This run uses the IHP SG13G2 PDK with a modified .lib file. The gates' delay, capacitance and power values were changed, so the results differ from those of the original IHP SG13G2. The other PDK files (.lef, .gds, wire RC) are unchanged.

==> config.mk <==
export PLATFORM = ihp-sg13g2
export DESIGN_NAME = prog_loader
export DESIGN_NICKNAME = d
export VERILOG_FILES = /design/src/rtl/loader_pkg.sv /design/src/rtl/prog_loader.sv
export SDC_FILE = /design/constraint.sdc
export NUM_CORES = 1
export LEC_CHECK = 0
export BUFFER_PORTS_ARGS = -buffer_cell sg13g2_buf_2
export CAP_MARGIN = 40
export CELL_PAD_IN_SITES_DETAIL_PLACEMENT = 1
export CELL_PAD_IN_SITES_GLOBAL_PLACEMENT = 1
export CORE_MARGIN = 20
export CORE_UTILIZATION = 30
export CTS_CLUSTER_SIZE = 8
export DETAILED_ROUTE_END_ITERATION = 7
export GPL_TIMING_DRIVEN = 0
export HOLD_SLACK_MARGIN = 0.06
export LIB_FILES = /design/modified/sg13g2_stdcell_typ_1p20V_25C.lib
export PLACE_DENSITY = 0.61
export SYNTH_ARGS = -nofsm -noshare
export SYNTH_HDL_FRONTEND = slang
export SYNTH_SLANG_ARGS = --single-unit
==> constraint.sdc <==
create_clock -name clk -period 1.5 [get_ports clk]
set_input_delay 0.3 -clock clk [delete_from_list [all_inputs] [get_ports clk]]
set_output_delay 0.3 -clock clk [all_outputs]
set_load 0.02 [all_outputs]
==> src/rtl/loader_pkg.sv <==
// Shared types and constants for the host-side program loader.
//   loader_state_t : frame-parsing state
//   ADDR_W/DATA_W  : RAM address / data widths
//   CNT_W          : payload counter width (must hold 256)
//   LEN_FULL       : payload length encoded by a LEN byte of zero
package loader_pkg;

  localparam int unsigned ADDR_W = 8;
  localparam int unsigned DATA_W = 8;
  localparam int unsigned CNT_W  = 9;

  localparam logic [CNT_W-1:0] LEN_FULL = 9'd256;

  typedef enum logic [2:0] {
    LEN,
    DATA,
    CSUM,
    RUN,
    ERR
  } loader_state_t;

  // True while a frame is being received.
  function automatic logic is_loading(input loader_state_t s);
    return (s == LEN) || (s == DATA) || (s == CSUM);
  endfunction

endpackage

==> src/rtl/prog_loader.sv <==
// Program loader: receives a framed byte stream (LEN, N payload bytes, CSUM)
// over valid/ready, writes the payload into program RAM starting at BASE and
// holds the CPU in reset until the frame checksum verifies.
// Ports:
//   clk, rst          : clock, synchronous active-high reset
//   start             : one-cycle pulse, begins a new load from RUN or ERR
//   in_valid/in_data  : host byte stream
//   in_ready          : loader accepts a byte this cycle
//   mem_wren/addr/data: RAM write port (addr/data hold when not writing)
//   cpu_rst           : CPU reset hold, low only after a verified frame
//   busy              : frame reception in progress
//   err               : last frame failed its checksum (sticky)
module prog_loader
  import loader_pkg::*;
#(
  parameter logic [ADDR_W-1:0] BASE = 8'h00
) (
  input  logic              clk,
  input  logic              rst,
  input  logic              start,
  input  logic              in_valid,
  input  logic [DATA_W-1:0] in_data,
  output logic              in_ready,
  output logic              mem_wren,
  output logic [ADDR_W-1:0] mem_addr,
  output logic [DATA_W-1:0] mem_data,
  output logic              cpu_rst,
  output logic              busy,
  output logic              err
);

  loader_state_t      state;
  loader_state_t      state_nxt;
  logic [CNT_W-1:0]   remaining;
  logic [DATA_W-1:0]  sum;
  logic [ADDR_W-1:0]  wr_ptr;

  logic               xfer_c;
  logic [CNT_W-1:0]   len_n_c;

  // Handshake decode and next-state selection.
  always_comb begin
    xfer_c    = in_valid && in_ready;
    len_n_c   = (in_data == '0) ? LEN_FULL : CNT_W'(in_data);
    state_nxt = state;
    case (state)
      LEN:  if (xfer_c) state_nxt = DATA;
      DATA: if (xfer_c && (remaining == CNT_W'(1))) state_nxt = CSUM;
      CSUM: if (xfer_c) state_nxt = (in_data == sum) ? RUN : ERR;
      RUN:  if (start) state_nxt = LEN;
      ERR:  if (start) state_nxt = LEN;
      default: state_nxt = LEN;
    endcase
  end

  // Datapath and registered outputs; outputs follow the next state so they
  // change on the same edge as the state itself.
  always_ff @(posedge clk) begin
    if (rst) begin
      state     <= LEN;
      remaining <= '0;
      sum       <= '0;
      wr_ptr    <= BASE;
      mem_wren  <= 1'b0;
      mem_addr  <= BASE;
      mem_data  <= '0;
      in_ready  <= 1'b1;
      busy      <= 1'b1;
      cpu_rst   <= 1'b1;
      err       <= 1'b0;
    end else begin
      state    <= state_nxt;
      mem_wren <= 1'b0;
      case (state)
        LEN: begin
          if (xfer_c) begin
            remaining <= len_n_c;
            sum       <= '0;
            wr_ptr    <= BASE;
          end
        end
        DATA: begin
          if (xfer_c) begin
            mem_wren  <= 1'b1;
            mem_addr  <= wr_ptr;
            mem_data  <= in_data;
            wr_ptr    <= wr_ptr + ADDR_W'(1);
            sum       <= sum + in_data;
            remaining <= remaining - CNT_W'(1);
          end
        end
        default: ;
      endcase
      in_ready <= is_loading(state_nxt);
      busy     <= is_loading(state_nxt);
      cpu_rst  <= (state_nxt != RUN);
      err      <= (state_nxt == ERR);
    end
  end

endmodule

==> ihp-sg13g2_excerpts/config.mk <==
# Excerpt of ihp-sg13g2/config.mk
# The design's config.mk overrides what is set with ?=.
export DONT_USE_CELLS += \
sg13g2_lgcp_1 \
sg13g2_sighold \
sg13g2_slgcp_1 \
sg13g2_dfrbp_2
export MIN_ROUTING_LAYER    ?= Metal2
export MAX_ROUTING_LAYER    ?= Metal5
==> ihp-sg13g2_excerpts/tech.lef <==
# Excerpt of ihp-sg13g2/lef/sg13g2_tech.lef
LAYER Metal1
  TYPE ROUTING ;
  DIRECTION HORIZONTAL ;
  PITCH 0.42 ;
  WIDTH 0.16 ;
END Metal1
LAYER Metal2
  TYPE ROUTING ;
  DIRECTION VERTICAL ;
  PITCH 0.48 ;
  WIDTH 0.20 ;
END Metal2
LAYER Metal3
  TYPE ROUTING ;
  DIRECTION HORIZONTAL ;
  PITCH 0.42 ;
  WIDTH 0.20 ;
END Metal3
LAYER Metal4
  TYPE ROUTING ;
  DIRECTION VERTICAL ;
  PITCH 0.48 ;
  WIDTH 0.20 ;
END Metal4
LAYER Metal5
  TYPE ROUTING ;
  DIRECTION HORIZONTAL ;
  PITCH 0.42 ;
  WIDTH 0.20 ;
END Metal5
# Excerpt of ihp-sg13g2/lef/sg13g2_stdcell.lef
SITE CoreSite
  CLASS CORE ;
  SIZE 0.48 BY 3.78 ;
END CoreSite
==> ihp-sg13g2_excerpts/setRC.tcl <==
# Excerpt of ihp-sg13g2/setRC.tcl
# Resistance in kohm and capacitance in pF, per um of wire. Final timing uses extracted values instead.
set_layer_rc -layer Metal2 -resistance 2.53519E-03 -capacitance 1.69121E-04
set_layer_rc -layer Metal3 -resistance 1.54329E-03 -capacitance 1.82832E-04
set_layer_rc -layer Metal4 -resistance 6.31424E-04 -capacitance 1.66454E-04
set_layer_rc -layer Metal5 -resistance 6.84051E-04 -capacitance 8.57431E-05
set_wire_rc -signal -resistance 2.07259E-03 -capacitance 1.73072E-04
set_wire_rc -clock -resistance 2.48603E-03 -capacitance 1.44812E-04
==> ihp-sg13g2_excerpts/modified/cells.lib <==
/* modified .lib: these are not the original PDK's values */
/* Excerpt of the modified library that the flow read. It holds, for a selection of cell families,
   the type with the most instances after synthesis (run 1). It also covers part of the worst setup
   path after synthesis (run 1). Delay tables are given for some arcs of that path, cut to the rows
   and columns near its slews and loads. Of an arc's conditions, only those that set its delay on
   the path are kept. The other tables are samples, cut to their first index points. Other cells,
   attributes and tables are omitted. */
/* /design/modified/sg13g2_stdcell_typ_1p20V_25C.lib (modified) */
library (sg13g2_stdcell_typ_1p20V_25C) {
  delay_model : table_lookup;
  capacitive_load_unit (1,pf);
  leakage_power_unit : "1pW";
  time_unit : "1ns";
  voltage_unit : "1V";
  nom_voltage : 1.2;
  power_lut_template (POWER_7x7ds1) {
    variable_1 : input_transition_time;
    variable_2 : total_output_net_capacitance;
  }
  lu_table_template (TIMING_DELAY_7x7ds1) {
    variable_1 : input_net_transition;
    variable_2 : total_output_net_capacitance;
  }
  power_lut_template (passive_POWER_7x1ds1) {
    variable_1 : input_transition_time;
  }
  cell (sg13g2_a21oi_1) {
    area : 9.072;
    cell_leakage_power : 159.123;
    pin (Y) {
      direction : "output";
      function : "!((A1*A2)+B1)";
      internal_power () {
        related_pin : "B1";
        rise_power (POWER_7x7ds1) {
          index_1 ("0.0186, 0.0966, 0.174");
          index_2 ("0.001, 0.0234");
          values ( \
            "0.00370403, 0.00444306", \
            "0.00360585, 0.00403202", \
            "0.0038602, 0.00390558" \
          );
        }
      }
    }
    pin (A1) {
      direction : "input";
      capacitance : 0.00244128;
    }
    pin (A2) {
      direction : "input";
      capacitance : 0.00247009;
    }
    pin (B1) {
      direction : "input";
      capacitance : 0.00233141;
    }
  }
  cell (sg13g2_a21oi_2) {
    area : 14.5152;
    pin (Y) {
      direction : "output";
      function : "!((A1*A2)+B1)";
      timing () {
        related_pin : "A1";
        timing_sense : negative_unate;
        timing_type : combinational;
        cell_rise (TIMING_DELAY_7x7ds1) {
          index_1 ("0.0186, 0.0966");
          index_2 ("0.001, 0.0468, 0.078");
          values ( \
            "0.0516539, 0.216009, 0.325492", \
            "0.0814305, 0.255181, 0.36522" \
          );
        }
      }
    }
    pin (A1) {
      direction : "input";
      capacitance : 0.00470856;
    }
    pin (A2) {
      direction : "input";
      capacitance : 0.00492503;
    }
    pin (B1) {
      direction : "input";
      capacitance : 0.00456849;
    }
  }
  cell (sg13g2_a221oi_1) {
    area : 14.5152;
    pin (Y) {
      direction : "output";
      function : "!((A1*A2)+(B1*B2)+C1)";
      timing () {
        related_pin : "A2";
        timing_sense : negative_unate;
        timing_type : combinational;
        when : "(A1 * B1 * !B2 * !C1)";
        cell_rise (TIMING_DELAY_7x7ds1) {
          index_1 ("0.0186, 0.0966");
          index_2 ("0.001, 0.0234");
          values ( \
            "0.143531, 0.385118", \
            "0.180154, 0.423262" \
          );
        }
      }
    }
    pin (A1) {
      direction : "input";
      capacitance : 0.00240291;
    }
    pin (A2) {
      direction : "input";
      capacitance : 0.002432;
    }
    pin (B1) {
      direction : "input";
      capacitance : 0.00236887;
    }
    pin (B2) {
      direction : "input";
      capacitance : 0.00244668;
    }
    pin (C1) {
      direction : "input";
      capacitance : 0.00231328;
    }
  }
  cell (sg13g2_and3_1) {
    area : 12.7008;
    cell_leakage_power : 214.127;
    pin (X) {
      direction : "output";
      function : "(A*B*C)";
      timing () {
        related_pin : "A";
        timing_sense : positive_unate;
        timing_type : combinational;
        cell_rise (TIMING_DELAY_7x7ds1) {
          index_1 ("0.0186, 0.0966, 0.174");
          index_2 ("0.001, 0.0234");
          values ( \
            "0.0818094, 0.150612", \
            "0.110747, 0.180014", \
            "0.131813, 0.202477" \
          );
        }
      }
    }
    pin (A) {
      direction : "input";
      capacitance : 0.00225679;
    }
    pin (B) {
      direction : "input";
      capacitance : 0.00223782;
    }
    pin (C) {
      direction : "input";
      capacitance : 0.00224501;
    }
  }
  cell (sg13g2_buf_1) {
    area : 7.2576;
    cell_leakage_power : 184.229;
    pin (X) {
      direction : "output";
      function : "A";
      timing () {
        related_pin : "A";
        timing_sense : positive_unate;
        timing_type : combinational;
        cell_rise (TIMING_DELAY_7x7ds1) {
          index_1 ("0.0186, 0.0966");
          index_2 ("0.001, 0.0234, 0.039");
          values ( \
            "0.0372757, 0.0864863, 0.119168", \
            "0.0622307, 0.111921, 0.144656" \
          );
        }
      }
    }
    pin (A) {
      direction : "input";
      capacitance : 0.00242183;
    }
  }
  cell (sg13g2_dfrbpq_1) {
    area : 48.9888;
    cell_leakage_power : 714.722;
    pin (Q) {
      direction : "output";
      function : "IQ";
      timing () {
        related_pin : "CLK";
        timing_sense : non_unate;
        timing_type : rising_edge;
        cell_rise (TIMING_DELAY_7x7ds1) {
          index_1 ("0.0186, 0.0966");
          index_2 ("0.001, 0.0234, 0.039");
          values ( \
            "0.14537, 0.206047, 0.246331", \
            "0.180311, 0.241523, 0.281915" \
          );
        }
      }
    }
    pin (CLK) {
      direction : "input";
      capacitance : 0.00254811;
      internal_power () {
        rise_power (passive_POWER_7x1ds1) {
          index_1 ("0.0186, 0.0966, 0.174");
          values ( \
            "0.0160179, 0.0154577, 0.015496" \
          );
        }
      }
    }
    pin (D) {
      direction : "input";
      capacitance : 0.00130605;
    }
    pin (RESET_B) {
      direction : "input";
      capacitance : 0.00467973;
    }
    ff (IQ,IQN) {
      clear : "RESET_B'";
      clocked_on : "CLK";
      next_state : "D";
    }
  }
  cell (sg13g2_inv_1) {
    area : 5.4432;
    cell_leakage_power : 107.105;
    pin (Y) {
      direction : "output";
      function : "!(A)";
      timing () {
        related_pin : "A";
        timing_sense : negative_unate;
        timing_type : combinational;
        cell_rise (TIMING_DELAY_7x7ds1) {
          index_1 ("0.0186, 0.0966");
          index_2 ("0.001, 0.0234");
          values ( \
            "0.0183026, 0.0755582", \
            "0.0354517, 0.113367" \
          );
        }
      }
    }
    pin (A) {
      direction : "input";
      capacitance : 0.00272408;
    }
  }
  cell (sg13g2_mux2_1) {
    area : 18.144;
    cell_leakage_power : 458.191;
    pin (X) {
      direction : "output";
      function : "(!S*A0)+(S*A1)";
      timing () {
        related_pin : "S";
        timing_sense : negative_unate;
        timing_type : combinational;
        when : "(A0 * !A1)";
        cell_fall (TIMING_DELAY_7x7ds1) {
          index_1 ("0.0186, 0.0966, 0.174, 0.3294");
          index_2 ("0.001, 0.0234");
          values ( \
            "0.171873, 0.253808", \
            "0.21327, 0.295116", \
            "0.23965, 0.32135", \
            "0.27749, 0.359306" \
          );
        }
      }
    }
    pin (A0) {
      direction : "input";
      capacitance : 0.00264152;
    }
    pin (A1) {
      direction : "input";
      capacitance : 0.00274038;
    }
    pin (S) {
      direction : "input";
      capacitance : 0.00479779;
    }
  }
  cell (sg13g2_nand2_1) {
    area : 7.2576;
    cell_leakage_power : 207.176;
    pin (Y) {
      direction : "output";
      function : "!(A*B)";
      internal_power () {
        related_pin : "B";
        rise_power (POWER_7x7ds1) {
          index_1 ("0.0186, 0.0966, 0.174");
          index_2 ("0.001, 0.0234");
          values ( \
            "0.00220587, 0.00237271", \
            "0.00203336, 0.00221878", \
            "0.00216492, 0.00214904" \
          );
        }
      }
    }
    pin (A) {
      direction : "input";
      capacitance : 0.00288593;
    }
    pin (B) {
      direction : "input";
      capacitance : 0.00297812;
    }
  }
  cell (sg13g2_nand3_1) {
    area : 9.072;
    pin (Y) {
      direction : "output";
      function : "!(A*B*C)";
      timing () {
        related_pin : "B";
        timing_sense : negative_unate;
        timing_type : combinational;
        cell_fall (TIMING_DELAY_7x7ds1) {
          index_1 ("0.0186, 0.0966");
          index_2 ("0.001, 0.0234");
          values ( \
            "0.0597126, 0.21128", \
            "0.088817, 0.249833" \
          );
        }
      }
    }
    pin (A) {
      direction : "input";
      capacitance : 0.00287977;
    }
    pin (B) {
      direction : "input";
      capacitance : 0.00300949;
    }
    pin (C) {
      direction : "input";
      capacitance : 0.00297917;
    }
  }
  cell (sg13g2_nor2_1) {
    area : 7.2576;
    cell_leakage_power : 168.335;
    pin (Y) {
      direction : "output";
      function : "!(A+B)";
    }
    pin (A) {
      direction : "input";
      capacitance : 0.00282783;
    }
    pin (B) {
      direction : "input";
      capacitance : 0.00271473;
    }
  }
  cell (sg13g2_nor3_1) {
    area : 9.072;
    pin (Y) {
      direction : "output";
      function : "!(A+B+C)";
      timing () {
        related_pin : "A";
        timing_sense : negative_unate;
        timing_type : combinational;
        cell_fall (TIMING_DELAY_7x7ds1) {
          index_1 ("0.0966, 0.174, 0.3294, 0.6408");
          index_2 ("0.001, 0.0234, 0.039");
          values ( \
            "0.0489747, 0.104309, 0.134029", \
            "0.0643097, 0.134282, 0.168783", \
            "0.0853597, 0.179854, 0.223411", \
            "0.11362, 0.246458, 0.305672" \
          );
        }
      }
    }
    pin (A) {
      direction : "input";
      capacitance : 0.00280021;
    }
    pin (B) {
      direction : "input";
      capacitance : 0.0028107;
    }
    pin (C) {
      direction : "input";
      capacitance : 0.00269585;
    }
  }
  cell (sg13g2_o21ai_1) {
    area : 9.072;
    cell_leakage_power : 202.624;
    pin (Y) {
      direction : "output";
      function : "!((A1+A2)*B1)";
      timing () {
        related_pin : "A1";
        timing_sense : negative_unate;
        timing_type : combinational;
        cell_rise (TIMING_DELAY_7x7ds1) {
          index_1 ("0.0186, 0.0966");
          index_2 ("0.001, 0.0234, 0.039");
          values ( \
            "0.0528048, 0.176665, 0.261477", \
            "0.0753252, 0.202265, 0.287301" \
          );
        }
      }
    }
    pin (A1) {
      direction : "input";
      capacitance : 0.00246123;
    }
    pin (A2) {
      direction : "input";
      capacitance : 0.00243864;
    }
    pin (B1) {
      direction : "input";
      capacitance : 0.00234303;
    }
  }
  cell (sg13g2_or2_1) {
    area : 9.072;
    cell_leakage_power : 240.131;
    pin (X) {
      direction : "output";
      function : "(A+B)";
      timing () {
        related_pin : "A";
        timing_sense : positive_unate;
        timing_type : combinational;
        cell_rise (TIMING_DELAY_7x7ds1) {
          index_1 ("0.0186, 0.0966, 0.174");
          index_2 ("0.001, 0.0234");
          values ( \
            "0.0484754, 0.105213", \
            "0.0804361, 0.137624", \
            "0.101047, 0.158983" \
          );
        }
      }
    }
    pin (A) {
      direction : "input";
      capacitance : 0.0021725;
    }
    pin (B) {
      direction : "input";
      capacitance : 0.00202147;
    }
  }
  cell (sg13g2_tiehi) {
    area : 7.2576;
    cell_leakage_power : 97.551;
    pin (L_HI) {
      direction : "output";
      function : "1";
    }
  }
  cell (sg13g2_xnor2_1) {
    area : 14.5152;
    pin (Y) {
      direction : "output";
      function : "!(A^B)";
      timing () {
        related_pin : "B";
        timing_sense : positive_unate;
        timing_type : combinational;
        when : "A";
        cell_rise (TIMING_DELAY_7x7ds1) {
          index_1 ("0.0186, 0.0966, 0.174");
          index_2 ("0.001, 0.0234, 0.039");
          values ( \
            "0.0864513, 0.171318, 0.225684", \
            "0.12742, 0.214201, 0.269072", \
            "0.154532, 0.242448, 0.297583" \
          );
        }
      }
    }
    pin (A) {
      direction : "input";
      capacitance : 0.00404769;
    }
    pin (B) {
      direction : "input";
      capacitance : 0.00366358;
    }
  }
  cell (sg13g2_xor2_1) {
    area : 14.5152;
    cell_leakage_power : 347.456;
    pin (X) {
      direction : "output";
      function : "(A^B)";
    }
    pin (A) {
      direction : "input";
      capacitance : 0.00413659;
    }
    pin (B) {
      direction : "input";
      capacitance : 0.00369764;
    }
  }
}
(results with the modified .lib)
==> Word level (Yosys, flattened, before mapping) <==
Index checks and enable logic that the tools add are counted.
{ "word_totals": {"out_inout_bits": 21, "in_bits": 12, "elab_cells": 54, "reg_bits": 48} }
{ "classes": {"n_reduce_logical": 12, "bitwise": 1, "n_addsub": 3, "mux": 16, "n_eq_ne": 12} }
{ "op_table": {"columns": ["op", "n"], "rows": [
  ["one-hot mux 8 bit (2 select lines)", 2],
  ["2-to-1 mux 9 bit", 3],
  ["2-to-1 mux 8 bit", 3],
  ["one-hot mux 9 bit (2 select lines)", 1],
  ["2-to-1 mux 3 bit", 5],
  ["one-hot mux 3 bit (4 select lines)", 1],
  ["equality test 3 x 2 -> 1 bit, second input constant", 3],
  ["equality test 9 x 1 -> 1 bit, second input constant", 1],
  ["subtractor 9 x 1 -> 9 bit, second input constant", 1],
  ["adder 8 x 1 -> 8 bit, second input constant", 1],
  ["adder 8 bit", 1],
  ["equality test 8 bit", 1],
  ["zero test 8 bit", 1],
  ["equality test 3 x 1 -> 1 bit, second input constant", 2],
  ["equality test 3 bit, second input constant", 2],
  ["zero test 3 bit", 2],
  ["!= test 2 bit, second input constant", 2],
  ["OR reduction 2 bit", 2],
  ["!= test 3 x 2 -> 1 bit, second input constant", 1],
  ["AND reduction 3 bit", 1],
  ["logical AND 1 bit", 2],
  ["logical OR 1 bit", 2],
  ["AND reduction 2 bit", 1],
  ["nonzero test 2 bit", 1],
  ["other kinds (2)", 2]
]} }

==> Depth between registers and ports, before layout <==
Gate-level depths: netlist (run 1).
{ "logic_depth": {"word_depth": 7, "depth_mapped": 8, "ltp_nobuf": 7} }

==> Least setup slack after synthesis (run 1) <==
No wires, ideal clock.
{ "synth_path": {"kind": "input to register", "startpoint": "in in_data[1]", "endpoint": "reg sum[6]", "arrival_time_ps": 1223, "slack_ps": 163, "cell_stages": 7, "required_ps": 1386, "cell_sequence": "nand3_1 -> a221oi_1 -> nor3_1 -> a21oi_2 -> xnor2_1 -> mux2_1 -> a21oi_2"} }
{ "synth_between": {"elab_chain_len": 3} }
{ "synth_lines": {"columns": ["element", "line", "source"], "rows": [
  ["start: declaration", "prog_loader.sv:22", "input logic [DATA_W-1:0] in_data,"],
  ["adder 8 bit", "prog_loader.sv:88", "sum <= sum + in_data;"],
  ["2-to-1 mux 8 bit", "prog_loader.sv:83", "if (xfer_c) begin"],
  ["one-hot mux 8 bit (2 select lines)", "prog_loader.sv:74", "case (state)"],
  ["end signal: assignment", "prog_loader.sv:88", null],
  ["end: declaration", "prog_loader.sv:35", "logic [DATA_W-1:0] sum;"]
]} }
No other way between the ends. The select of a mux whose other input is x is not followed.
A chain may end at the register's enable or synchronous reset.

==> Final worst setup path (run 1) <==
{ "layout_path": {"startpoint": "reg sum[0]", "endpoint": "reg sum[6]"} }
{ "layout_between": {"elab_chain_len": 3} }
{ "layout_lines": {"columns": ["element", "line"], "rows": [
  ["adder 8 bit", "prog_loader.sv:88"],
  ["2-to-1 mux 8 bit", "prog_loader.sv:83"],
  ["one-hot mux 8 bit (2 select lines)", "prog_loader.sv:74"]
]} }
No other way between the ends. The select of a mux whose other input is x is not followed.

==> Use of the excerpt's cells after synthesis (run 1) <==
{ "synth_cells_by_type": {"columns": ["cell_type", "n", "area_um2"], "rows": [
  ["nand2_1", 48, 348.4],
  ["dfrbpq_1", 47, 2302.5],
  ["a21oi_1", 37, 335.7],
  ["nor2_1", 34, 246.8],
  ["o21ai_1", 31, 281.2],
  ["nor3_1", 14, 127.0],
  ["buf_1", 11, 79.8],
  ["inv_1", 11, 59.9],
  ["xor2_1", 9, 130.6],
  ["nand3_1", 7, 63.5],
  ["a221oi_1", 4, 58.1],
  ["xnor2_1", 4, 58.1],
  ["or2_1", 4, 36.3],
  ["mux2_1", 2, 36.3],
  ["a21oi_2", 2, 29.0],
  ["and3_1", 1, 12.7],
  ["tiehi", 1, 7.3],
  ["other types (13)", 57, 641.8],
  ["total", 324, 4854.9]
]} }

==> Worst setup path after synthesis (run 1), arc by arc <==
No wires, ideal clock.
{ "synth_path_start": {"kind": "input to register", "input_arrival_ns": 0.3000} }
{ "synth_arcs": {"columns": ["cell_type", "arc", "edge_in_out", "in_slew_ns", "fanout", "load_pF", "cell_delay_ns"], "rows": [
  ["nand3_1", "B->Y", "rise->fall", 0.0000, 2, 0.0048, 0.0783],
  ["a221oi_1", "A2->Y", "fall->rise", 0.0758, 3, 0.0081, 0.2472],
  ["nor3_1", "A->Y", "rise->fall", 0.2057, 1, 0.0044, 0.0802],
  ["a21oi_2", "B1->Y", "fall->rise", 0.0531, 2, 0.0085, 0.0905],
  ["xnor2_1", "B->Y", "rise->rise", 0.0800, 1, 0.0048, 0.1335],
  ["mux2_1", "S->X", "rise->fall", 0.1004, 1, 0.0048, 0.2283],
  ["a21oi_2", "A1->Y", "fall->rise", 0.0505, 1, 0.0013, 0.0649]
]} }
{ "synth_path_end": {"arrival_time_ns": 1.2229, "required_ns": 1.3856, "slack_ns": 0.1627} }

(results with the modified .lib)
==> impl_metrics.ini, run 1 <==
[outcome]
status = complete, no violations

[route]
routed_via_density = 5.71
wire_per_inst_um = 26.8
drt_iter0_drc = 160
drc = 0
vias = 2459
ant_nets = 0
drt_first_pass_iters = 4
wl_mm = 11.5

[power_and_ir_drop]
power_frac_comb = 0.095
peakVddDrop_uv = 14000
power_density_nw_per_um2 = 590
intPower_w = 0.00292
p_leak_nw = 963
swShare = 0.142
power.total_w = 0.00341
seqPwrFrac = 0.748
power.switching_w = 0.000486
clkPwrFrac = 0.158

[floorplan]
dieArea_um2 = 28000
start_util = 0.317
die_w_um = 167
dieHeight_um = 167
ios = 33
tapCellCount = 0
coreArea_um2 = 15300
num_rows = 32

[global_routing]
antenna_found_initial = 0
grt_pass1_vias = 2554
grt-ovfl-total = 0
grt_max_degree = 9
grt_pass1_wl_mm = 17.8
gr-usage-all-layers = 0.0564

[sta]
tns_ps = 0
slew_headroom = 0.904
period_share = 0.940
drv_fanout = 0
fin_skew_ps = 3.02
drv_slew = 0
timing.final.ws_setup_ps = 89.4
rsz0062_at_grt = false
worstMarginPinSlew_ps = 240
fmax_mhz = 709
min_period_ps = 1410
hold_viol = 0
finalSetupViolCount = 0

[worst_setup_path]
crit_path_top_delay_cell = mux2_1
worstReg2RegStart = sum[0]$_SDFFE_PP0P_
critPathMaxFanout = 6
crit_start = sum[0]$_SDFFE_PP0P_
worstSetupEndpoint = sum[6]$_SDFFE_PP0P_
worstSetupPathType = flop to flop
ff2ff_path_depth = 8
crit_chain = nand3_1 > a221oi_1 > buf_2 > nor3_1 > a21oi_2 > xnor2_1 > mux2_1 > a21oi_2
critPathRequiredTime_ps = 1560
cpPeakStageDelay_ps = 240
start_kind = flop
reg2reg_slack_ps = 90
cp-end-kind = flop
crit_top_cell = a21oi_2
r2r-end = sum[6]$_SDFFE_PP0P_
crit_arrival_ps = 1470

[cts]
cts_buffer_depth = 2
path_clk_slew_ps = 40
clock_latency_ps = 170
cts-root-buf = buf_4
cts_tree = done
cts_buffers = 9
hold_buffers = 0
h-tree-depth = 3
cts_sinks = 47

[placed_design]
pre_cts_ws_ps = -317
place_area_um2 = 5590
port_buffers = 31
globalplace.congestion = 0.479
dp_hpwl_mm = 8.91

[run]
drv_cap = 0

[final_layout]
layout-drive-gt1-share = 0.144
syn2layout_area_growth_pct = 18.9
diodes = 0
fin_nets = 444
fillers = 1146
fin_area_um2 = 5780

[synthesis]
netlist_instances = 324
synth.distinct_cells = 30
syn_area_per_cell_um2 = 15.0
ys_seq_elements = 47
synth_area_um2 = 4860
ys_warn_count = 1
yosysSeqAreaShare = 0.474

[hold_path]
hold_class = input pin to flop
[cell families (layout without fill, tap and decap cells)]
kind of cell    Yosys count  count (layout)  synth area share
simple gates            137             137             0.234
compound gates           95              95             0.195
flops                    47              47             0.474
buf+inv                  28              89            0.0445
xor+xnor                 13              13            0.0389
mux                       3               3            0.0116
other cells               1              47           0.00149
[power by group through the flow]
stage	clock (W)	combinational [W]	sequential [W]
after floorplan	0	0.000206	0.00257
after global placement	0	0.000296	0.00257
after detailed placement	0	0.000316	0.00257
after CTS	0.000561	0.000320	0.00255
after global routing	0.000615	0.000357	0.00255
final	0.000537	0.000322	0.00255
[stage by stage]
step	hold WS, ps	instances	utilization
final	238	431	0.377
after global routing	233	431	0.377
after CTS	229	429	0.374
after detailed placement	289	417	0.364
after global placement	281	401	0.357
after floorplan	261	370	-
[per-layer routing]
layer	wire [µm]	global-route usage	vias to the layer above
Metal5	0	0	-
Metal4	242	0.00128	0
Metal3	5310	0.0926	38
Metal2	5990	0.137	1093
Metal1	-	-	1328
[cell usage in the layout (no fill, tap or decap)]
cell	instances
nor2_2	1
a21o_1	9
and3_1	1
buf_2	40
a22oi_1	12
a221oi_1	4
a21oi_1	37
dfrbpq_2	1
and2_1	1
nand4_1	3
nand2_1	47
mux2_1	2
nor2b_1	5
or3_1	2
nor4_1	5
nand3_1	7
xnor2_1	4
inv_1	12
dfrbpq_1	46
nor3_2	2
nor3_1	14
tiehi	47
mux2_2	1
a21oi_2	2
buf_1	24
buf_4	13
nand2_2	1
xor2_1	9
nand2b_1	9
nand2b_2	1
o21ai_1	31
nor2_1	34
or2_1	4
[cell usage after synthesis (all sizes together)]
library cell	n	area (µm²)
buf	17	156
xor2	9	131
nand2	48	348
o21ai	31	281
and2	1	9.07
xnor2	4	58.1
a21o	9	114
inv	11	59.9
nor2b	5	45.4
nand2b	10	90.7
a21oi	39	365
mux2	3	56.2
nor2	35	258
or3	2	25.4
a22oi	12	130
nand3	7	63.5
nand4	3	32.7
a221oi	4	58.1
tiehi	1	7.26
and3	1	12.7
nor4	5	54.4
nor3	16	160
or2	4	36.3
dfrbpq	47	2300
[worst min path at each step]
stage / startpoint / end / cells past startpoint
2_1_floorplan: wr_ptr[7]$_SDFFE_PP0P_ / wr_ptr[7]$_SDFFE_PP0P_ / 2
3_5_place_dp: mem_addr[1]$_SDFFE_PP0P_ / mem_addr[1]$_SDFFE_PP0P_ / 2
3_3_place_gp: mem_data[1]$_SDFFE_PP0P_ / mem_data[1]$_SDFFE_PP0P_ / 2
4_1_cts: rst / mem_wren$_SDFF_PP0_ / 2
5_1_grt: rst / mem_wren$_SDFF_PP0_ / 2
6_report: rst / mem_wren$_SDFF_PP0_ / 2
[registers in the layout (all words and copies together) (netlist names)]
register	count
sum	8
state	2
wr_ptr	8
remaining	9
mem_wren	1
mem_data	8
err	1
busy	1
mem_addr	8
cpu_rst	1
[worst max-delay path, delay by kind of cell (launching register included)]
family | cells | cell delay, ps
DFF | 1 | 230
xor gates and xnor gates | 1 | 150
muxes | 1 | 240
and+or+nand+nor | 2 | 180
buffers and inverters | 1 | 100
AOI/OAI and AO/OA | 3 | 400
[area by class of cell]
| type | count | area, µm² | area share |
|---|---|---|---|
| tie cells | 47 | 341 | 0.0591 |
| clock buffers | 9 | 131 | 0.0226 |
| flip-flops and latches | 47 | 2300 | 0.399 |
| clock inverters | 1 | 5.44 | 0.000943 |
| plain buffers | 17 | 158 | 0.0273 |
| repair buffers | 51 | 437 | 0.0757 |
| multi-input cells | 248 | 2340 | 0.405 |
| inverters | 11 | 59.9 | 0.0104 |
[repair_timing]
action / in CTS / in global routing
pin swaps: 0 / 1
gates resized for setup: 0 / 9
setup buffers: 2 / 2
setup endpoints to repair: 26 / 23
No activity file was read; power rests on OpenSTA's default activity.
==> run 2: changes to the inputs <==
--- a/config.mk
+++ b/config.mk
@@ -7,8 +7,6 @@
 export LEC_CHECK = 0
 export BUFFER_PORTS_ARGS = -buffer_cell sg13g2_buf_2
 export CAP_MARGIN = 40
-export CELL_PAD_IN_SITES_DETAIL_PLACEMENT = 1
-export CELL_PAD_IN_SITES_GLOBAL_PLACEMENT = 1
 export CORE_MARGIN = 20
 export CORE_UTILIZATION = 30
 export CTS_CLUSTER_SIZE = 8
@@ -16,7 +14,7 @@
 export GPL_TIMING_DRIVEN = 0
 export HOLD_SLACK_MARGIN = 0.06
 export LIB_FILES = /design/modified/sg13g2_stdcell_typ_1p20V_25C.lib
-export PLACE_DENSITY = 0.61
+export PLACE_DENSITY = 0.51
 export SYNTH_ARGS = -nofsm -noshare
 export SYNTH_HDL_FRONTEND = slang
 export SYNTH_SLANG_ARGS = --single-unit
(results with the modified .lib)
==> impl_metrics.ini, run 2 (same netlist as run 1, synthesis figures left out) <==
[outcome]
status = complete, no violations

[final_layout]
final_common_cell = nand2_1
layout-drive-gt1-share = 0.140
largest-register = remaining
syn2layout_area_growth_pct = 18.5
mostFrequentLayoutCells = 48 x nand2_1, 47 x tiehi, 45 x dfrbpq_1
fin_area_um2 = 5760
diodes = 0
fin_nets = 442
largest_register_ffs = 9
stdcell_count = 429

[worst_setup_path]
crit_top_cell = a21oi_2
cp-end-kind = flop
cp_num_buf_inv = 0
crit_chain = nand3_1 > a221oi_1 > nor3_1 > a21oi_2 > xnor2_1 > mux2_1 > a21oi_2
cpPeakStageDelay_ps = 290
crit_cells = 7
critPathMaxFanout = 6
critPathRequiredTime_ps = 1560
worstSetupPathType = flop to flop
critPathTopFamily = compound AO/OA/AOI/OAI gates
start_kind = flop
crit_arrival_ps = 1490
ff2ff_path_depth = 7
crit_path_top_delay_cell = a221oi_1

[cts]
cts_buffers = 9
cts_buffer_depth = 2
cts_sinks = 47
cts-root-buf = buf_4
cts_tree = done
clock_latency_ps = 180
path_clk_slew_ps = 40
h-tree-depth = 3

[sta]
drv_fanout = 0
hold_viol = 0
worstMarginPinSlew_ps = 269
timing.final.ws_setup_ps = 72.1
fmax_mhz = 700
fin_skew_ps = 6.98
finalSetupViolCount = 0
min_period_ps = 1430
rsz0062_at_grt = false
slew_headroom = 0.893
period_share = 0.952
drv_slew = 0

[floorplan]
ios = 33
num_rows = 32
start_util = 0.317
tapCellCount = 0
dieArea_um2 = 28000
dieHeight_um = 167
die_w_um = 167
coreArea_um2 = 15300

[global_routing]
grt_pass1_vias = 2483
antenna_found_initial = 0
gr-usage-all-layers = 0.0523
grt_pass1_wl_mm = 16.5
grt_max_degree = 9
grt-ovfl-total = 0

[placed_design]
place_area_um2 = 5590
dp.cells = 417
pre_cts_ws_ps = -328
dp_hpwl_mm = 8.19
globalplace.congestion = 0.477
port_buffers = 31

[route]
vias = 2456
routed_via_density = 5.72
drc = 0
ant_nets = 0
drt_iter0_drc = 140
wl_mm = 10.6
drt_first_pass_iters = 4
wire_per_inst_um = 24.8

[power_and_ir_drop]
p_leak_nw = 1020
peakVddDrop_uv = 7490
power_density_nw_per_um2 = 591

[hold_path]
min_path_cells = 2
hold_class = input pin to flop

[run]
drv_cap = 0
==> run 2: per-layer routing <==
layer	part of all wire	wire, µm	vias up	track usage
Metal1	-	-	1322	-
Metal4	0.029	304	0	0.00112
Metal3	0.47	4950	52	0.0872
Metal2	0.51	5370	1082	0.125
Metal5	0	0	-	0
==> run 2: power breakdown <==
part	internal (W)	switching, W
logic	0.000148	0.000167
registers	0.00252	0.0000254
clock network	0.000249	0.000284
==> run 2: through the flow <==
stage | total power [W] | setup TNS, ps | hold slack [ps] | utilization
floorplan | 0.00278 | 0 | 261 | -
global placement | 0.00287 | -1160 | 281 | 0.357
detailed placement | 0.00288 | -5710 | 283 | 0.364
CTS | 0.00342 | 0 | 225 | 0.374
global route | 0.00351 | 0 | 224 | 0.375
finish | 0.00340 | 0 | 234 | 0.375
==> run 2: what timing repair did <==
item                       in CTS  in global routing
setup endpoints to repair      28                 22
setup buffers                   2                  0
hold endpoints to repair        0                  0
hold buffers                    0                  0
resized for setup               0                  8
==> run 2: path summary, 6_finish.rpt <==
| check | slack [ps] | startpoint | to |
|---|---|---|---|
| worst min-delay path | 230 | rst | mem_wren$_SDFF_PP0_ |
| worst max-delay path | 70 | sum[0]$_SDFFE_PP0P_ | sum[6]$_SDFFE_PP0P_ |
| worst min register to register | 280 | err$_SDFF_PP0_ | state[1]$_SDFF_PP0_ |
| worst max register to register | 70 | sum[0]$_SDFFE_PP0P_ | sum[6]$_SDFFE_PP0P_ |
==> run 2: area by class of cell <==
class	count	area, µm²
repair buffers	49	421
flip-flops and latches	47	2310
multi-input cells	248	2340
clock inverters	1	5.44
fillers	1041	9570
plain buffers	17	156
inverters	11	59.9
clock buffers	9	131
tie cells	47	341
==> run 3: changes to the inputs <==
--- a/config.mk
+++ b/config.mk
@@ -14,7 +14,6 @@
 export GPL_TIMING_DRIVEN = 0
 export HOLD_SLACK_MARGIN = 0.06
 export LIB_FILES = /design/modified/sg13g2_stdcell_typ_1p20V_25C.lib
-export PLACE_DENSITY = 0.51
 export SYNTH_ARGS = -nofsm -noshare
 export SYNTH_HDL_FRONTEND = slang
 export SYNTH_SLANG_ARGS = --single-unit
(results with the modified .lib)
==> impl_metrics.ini, run 3 (same netlist as run 1, synthesis figures left out) <==
[cts]
cts-root-buf = buf_4
clock_latency_ps = 170
cts_tree = done
cts_buffers = 9
cts_buffer_depth = 2
cts_sinks = 47
path_clk_slew_ps = 30
h-tree-depth = 3
hold_buffers = 0

[final_layout]
final_common_cell = nand2_1
layout-drive-gt1-share = 0.139
mostFrequentLayoutCells = 48 x nand2_1, 47 x tiehi, 46 x dfrbpq_1
syn2layout_area_growth_pct = 18.9
largest-register = remaining
diodes = 0
fin_nets = 444
largest_register_ffs = 9

[sta]
hold_viol = 0
tns_ps = 0
fin_skew_ps = 4.77
whs_ps = 238
finalSetupViolCount = 0
min_period_ps = 1390
period_share = 0.925
slew_headroom = 0.920
fmax_mhz = 721
drv_fanout = 0
drv_slew = 0
worstMarginPinSlew_ps = 201
rsz0062_at_grt = false

[worst_setup_path]
critPathMaxFanout = 6
cp-end-kind = flop
crit_arrival_ps = 1440
crit_top_cell = a21oi_2
worstSetupPathType = flop to flop
crit_path_top_delay_cell = mux2_1
crit_chain = nand3_1 > a221oi_1 > buf_1 > nor3_1 > a21oi_2 > xnor2_1 > mux2_1 > a21oi_2
cp_num_buf_inv = 1
cpPeakStageDelay_ps = 240
start_kind = flop
critPathRequiredTime_ps = 1560
critPathTopFamily = compound AO/OA/AOI/OAI gates
worstReg2RegStart = sum[0]$_SDFFE_PP0P_
crit_start = sum[0]$_SDFFE_PP0P_

[power_and_ir_drop]
swShare = 0.138
power_density_nw_per_um2 = 587
p_leak_nw = 1030
clkPwrFrac = 0.154
intPower_w = 0.00292
peakVddDrop_uv = 6500
power_frac_comb = 0.094
seqPwrFrac = 0.752
power.switching_w = 0.000468

[placed_design]
globalplace.congestion = 0.479
port_buffers = 31
dp_hpwl_mm = 8.25

[floorplan]
die_w_um = 167
ios = 33
dieHeight_um = 167
coreArea_um2 = 15300
num_rows = 32
dieArea_um2 = 28000
start_util = 0.317
tapCellCount = 0

[hold_path]
min_from = rst
hold_class = input pin to flop

[route]
routed_via_density = 5.89
wl_mm = 10.5
vias = 2539
ant_nets = 0
drc = 0
drt_iter0_drc = 157
drt_first_pass_iters = 4
wire_per_inst_um = 24.5

[global_routing]
antenna_found_initial = 0
grt_pass1_vias = 2512
grt_max_degree = 9
gr-usage-all-layers = 0.0516
grt_pass1_wl_mm = 16.5
grt-ovfl-total = 0

[run]
drv_cap = 0

[outcome]
status = complete, no violations
## run 3: cell count changes in the layout (fill, tap and decap cells not counted), sizes merged
cell / before / now
buf: 75 / 77
## run 3: through the flow
step                std cells  setup WS, ps  utilization  area (µm²)  total power [W]
floorplan                 370           163            -        5190          0.00278
global placement          401         -58.8        0.357        5470          0.00286
detailed placement        417          -248        0.364        5590          0.00288
CTS                       430          23.9        0.375        5750          0.00341
global route              431          11.7        0.377        5780          0.00349
finish                    431           113        0.377        5780          0.00339
## run 3: final timing paths
check / endpoint / slack [ps] / cells after the start
worst max-delay path: sum[6]$_SDFFE_PP0P_ / 110 / 8
worst min-delay path: mem_wren$_SDFF_PP0_ / 240 / 2
worst max register to register: sum[6]$_SDFFE_PP0P_ / 110 / 8
worst min register to register: mem_addr[2]$_SDFFE_PP0P_ / 290 / 2
## run 3: cell type report
cell class / count / area (µm²)
Buffer: 17 / 156
Clock buffer: 9 / 131
Clock inverter: 1 / 5.44
Fill cell: 997 / 9550
Inverter: 11 / 59.9
Multi-Input combinational cell: 248 / 2340
Sequential cell: 47 / 2300
Tie cell: 47 / 341
Timing Repair Buffer: 51 / 437
## run 3: power groups by stage
stage	logic [W]	clock network (W)	registers, W
2_1_floorplan	0.000206	0	0.00257
3_3_place_gp	0.000286	0	0.00257
3_5_place_dp	0.000308	0	0.00257
4_1_cts	0.000313	0.000545	0.00255
5_1_grt	0.000350	0.000590	0.00255
6_report	0.000318	0.000523	0.00255
## run 3: per-layer routing
layer / GRT usage / wire [µm]
Metal3: 0.0818 / 4730
Metal5: 0 / 0
Metal4: 0.00176 / 599
Metal2: 0.128 / 5220
## run 3: repair_timing
| item | in CTS | in global routing |
|---|---|---|
| setup endpoints to repair | 27 | 18 |
| setup buffers | 3 | 1 |
| pin swaps | 0 | 1 |
| gates resized for setup | 0 | 7 |
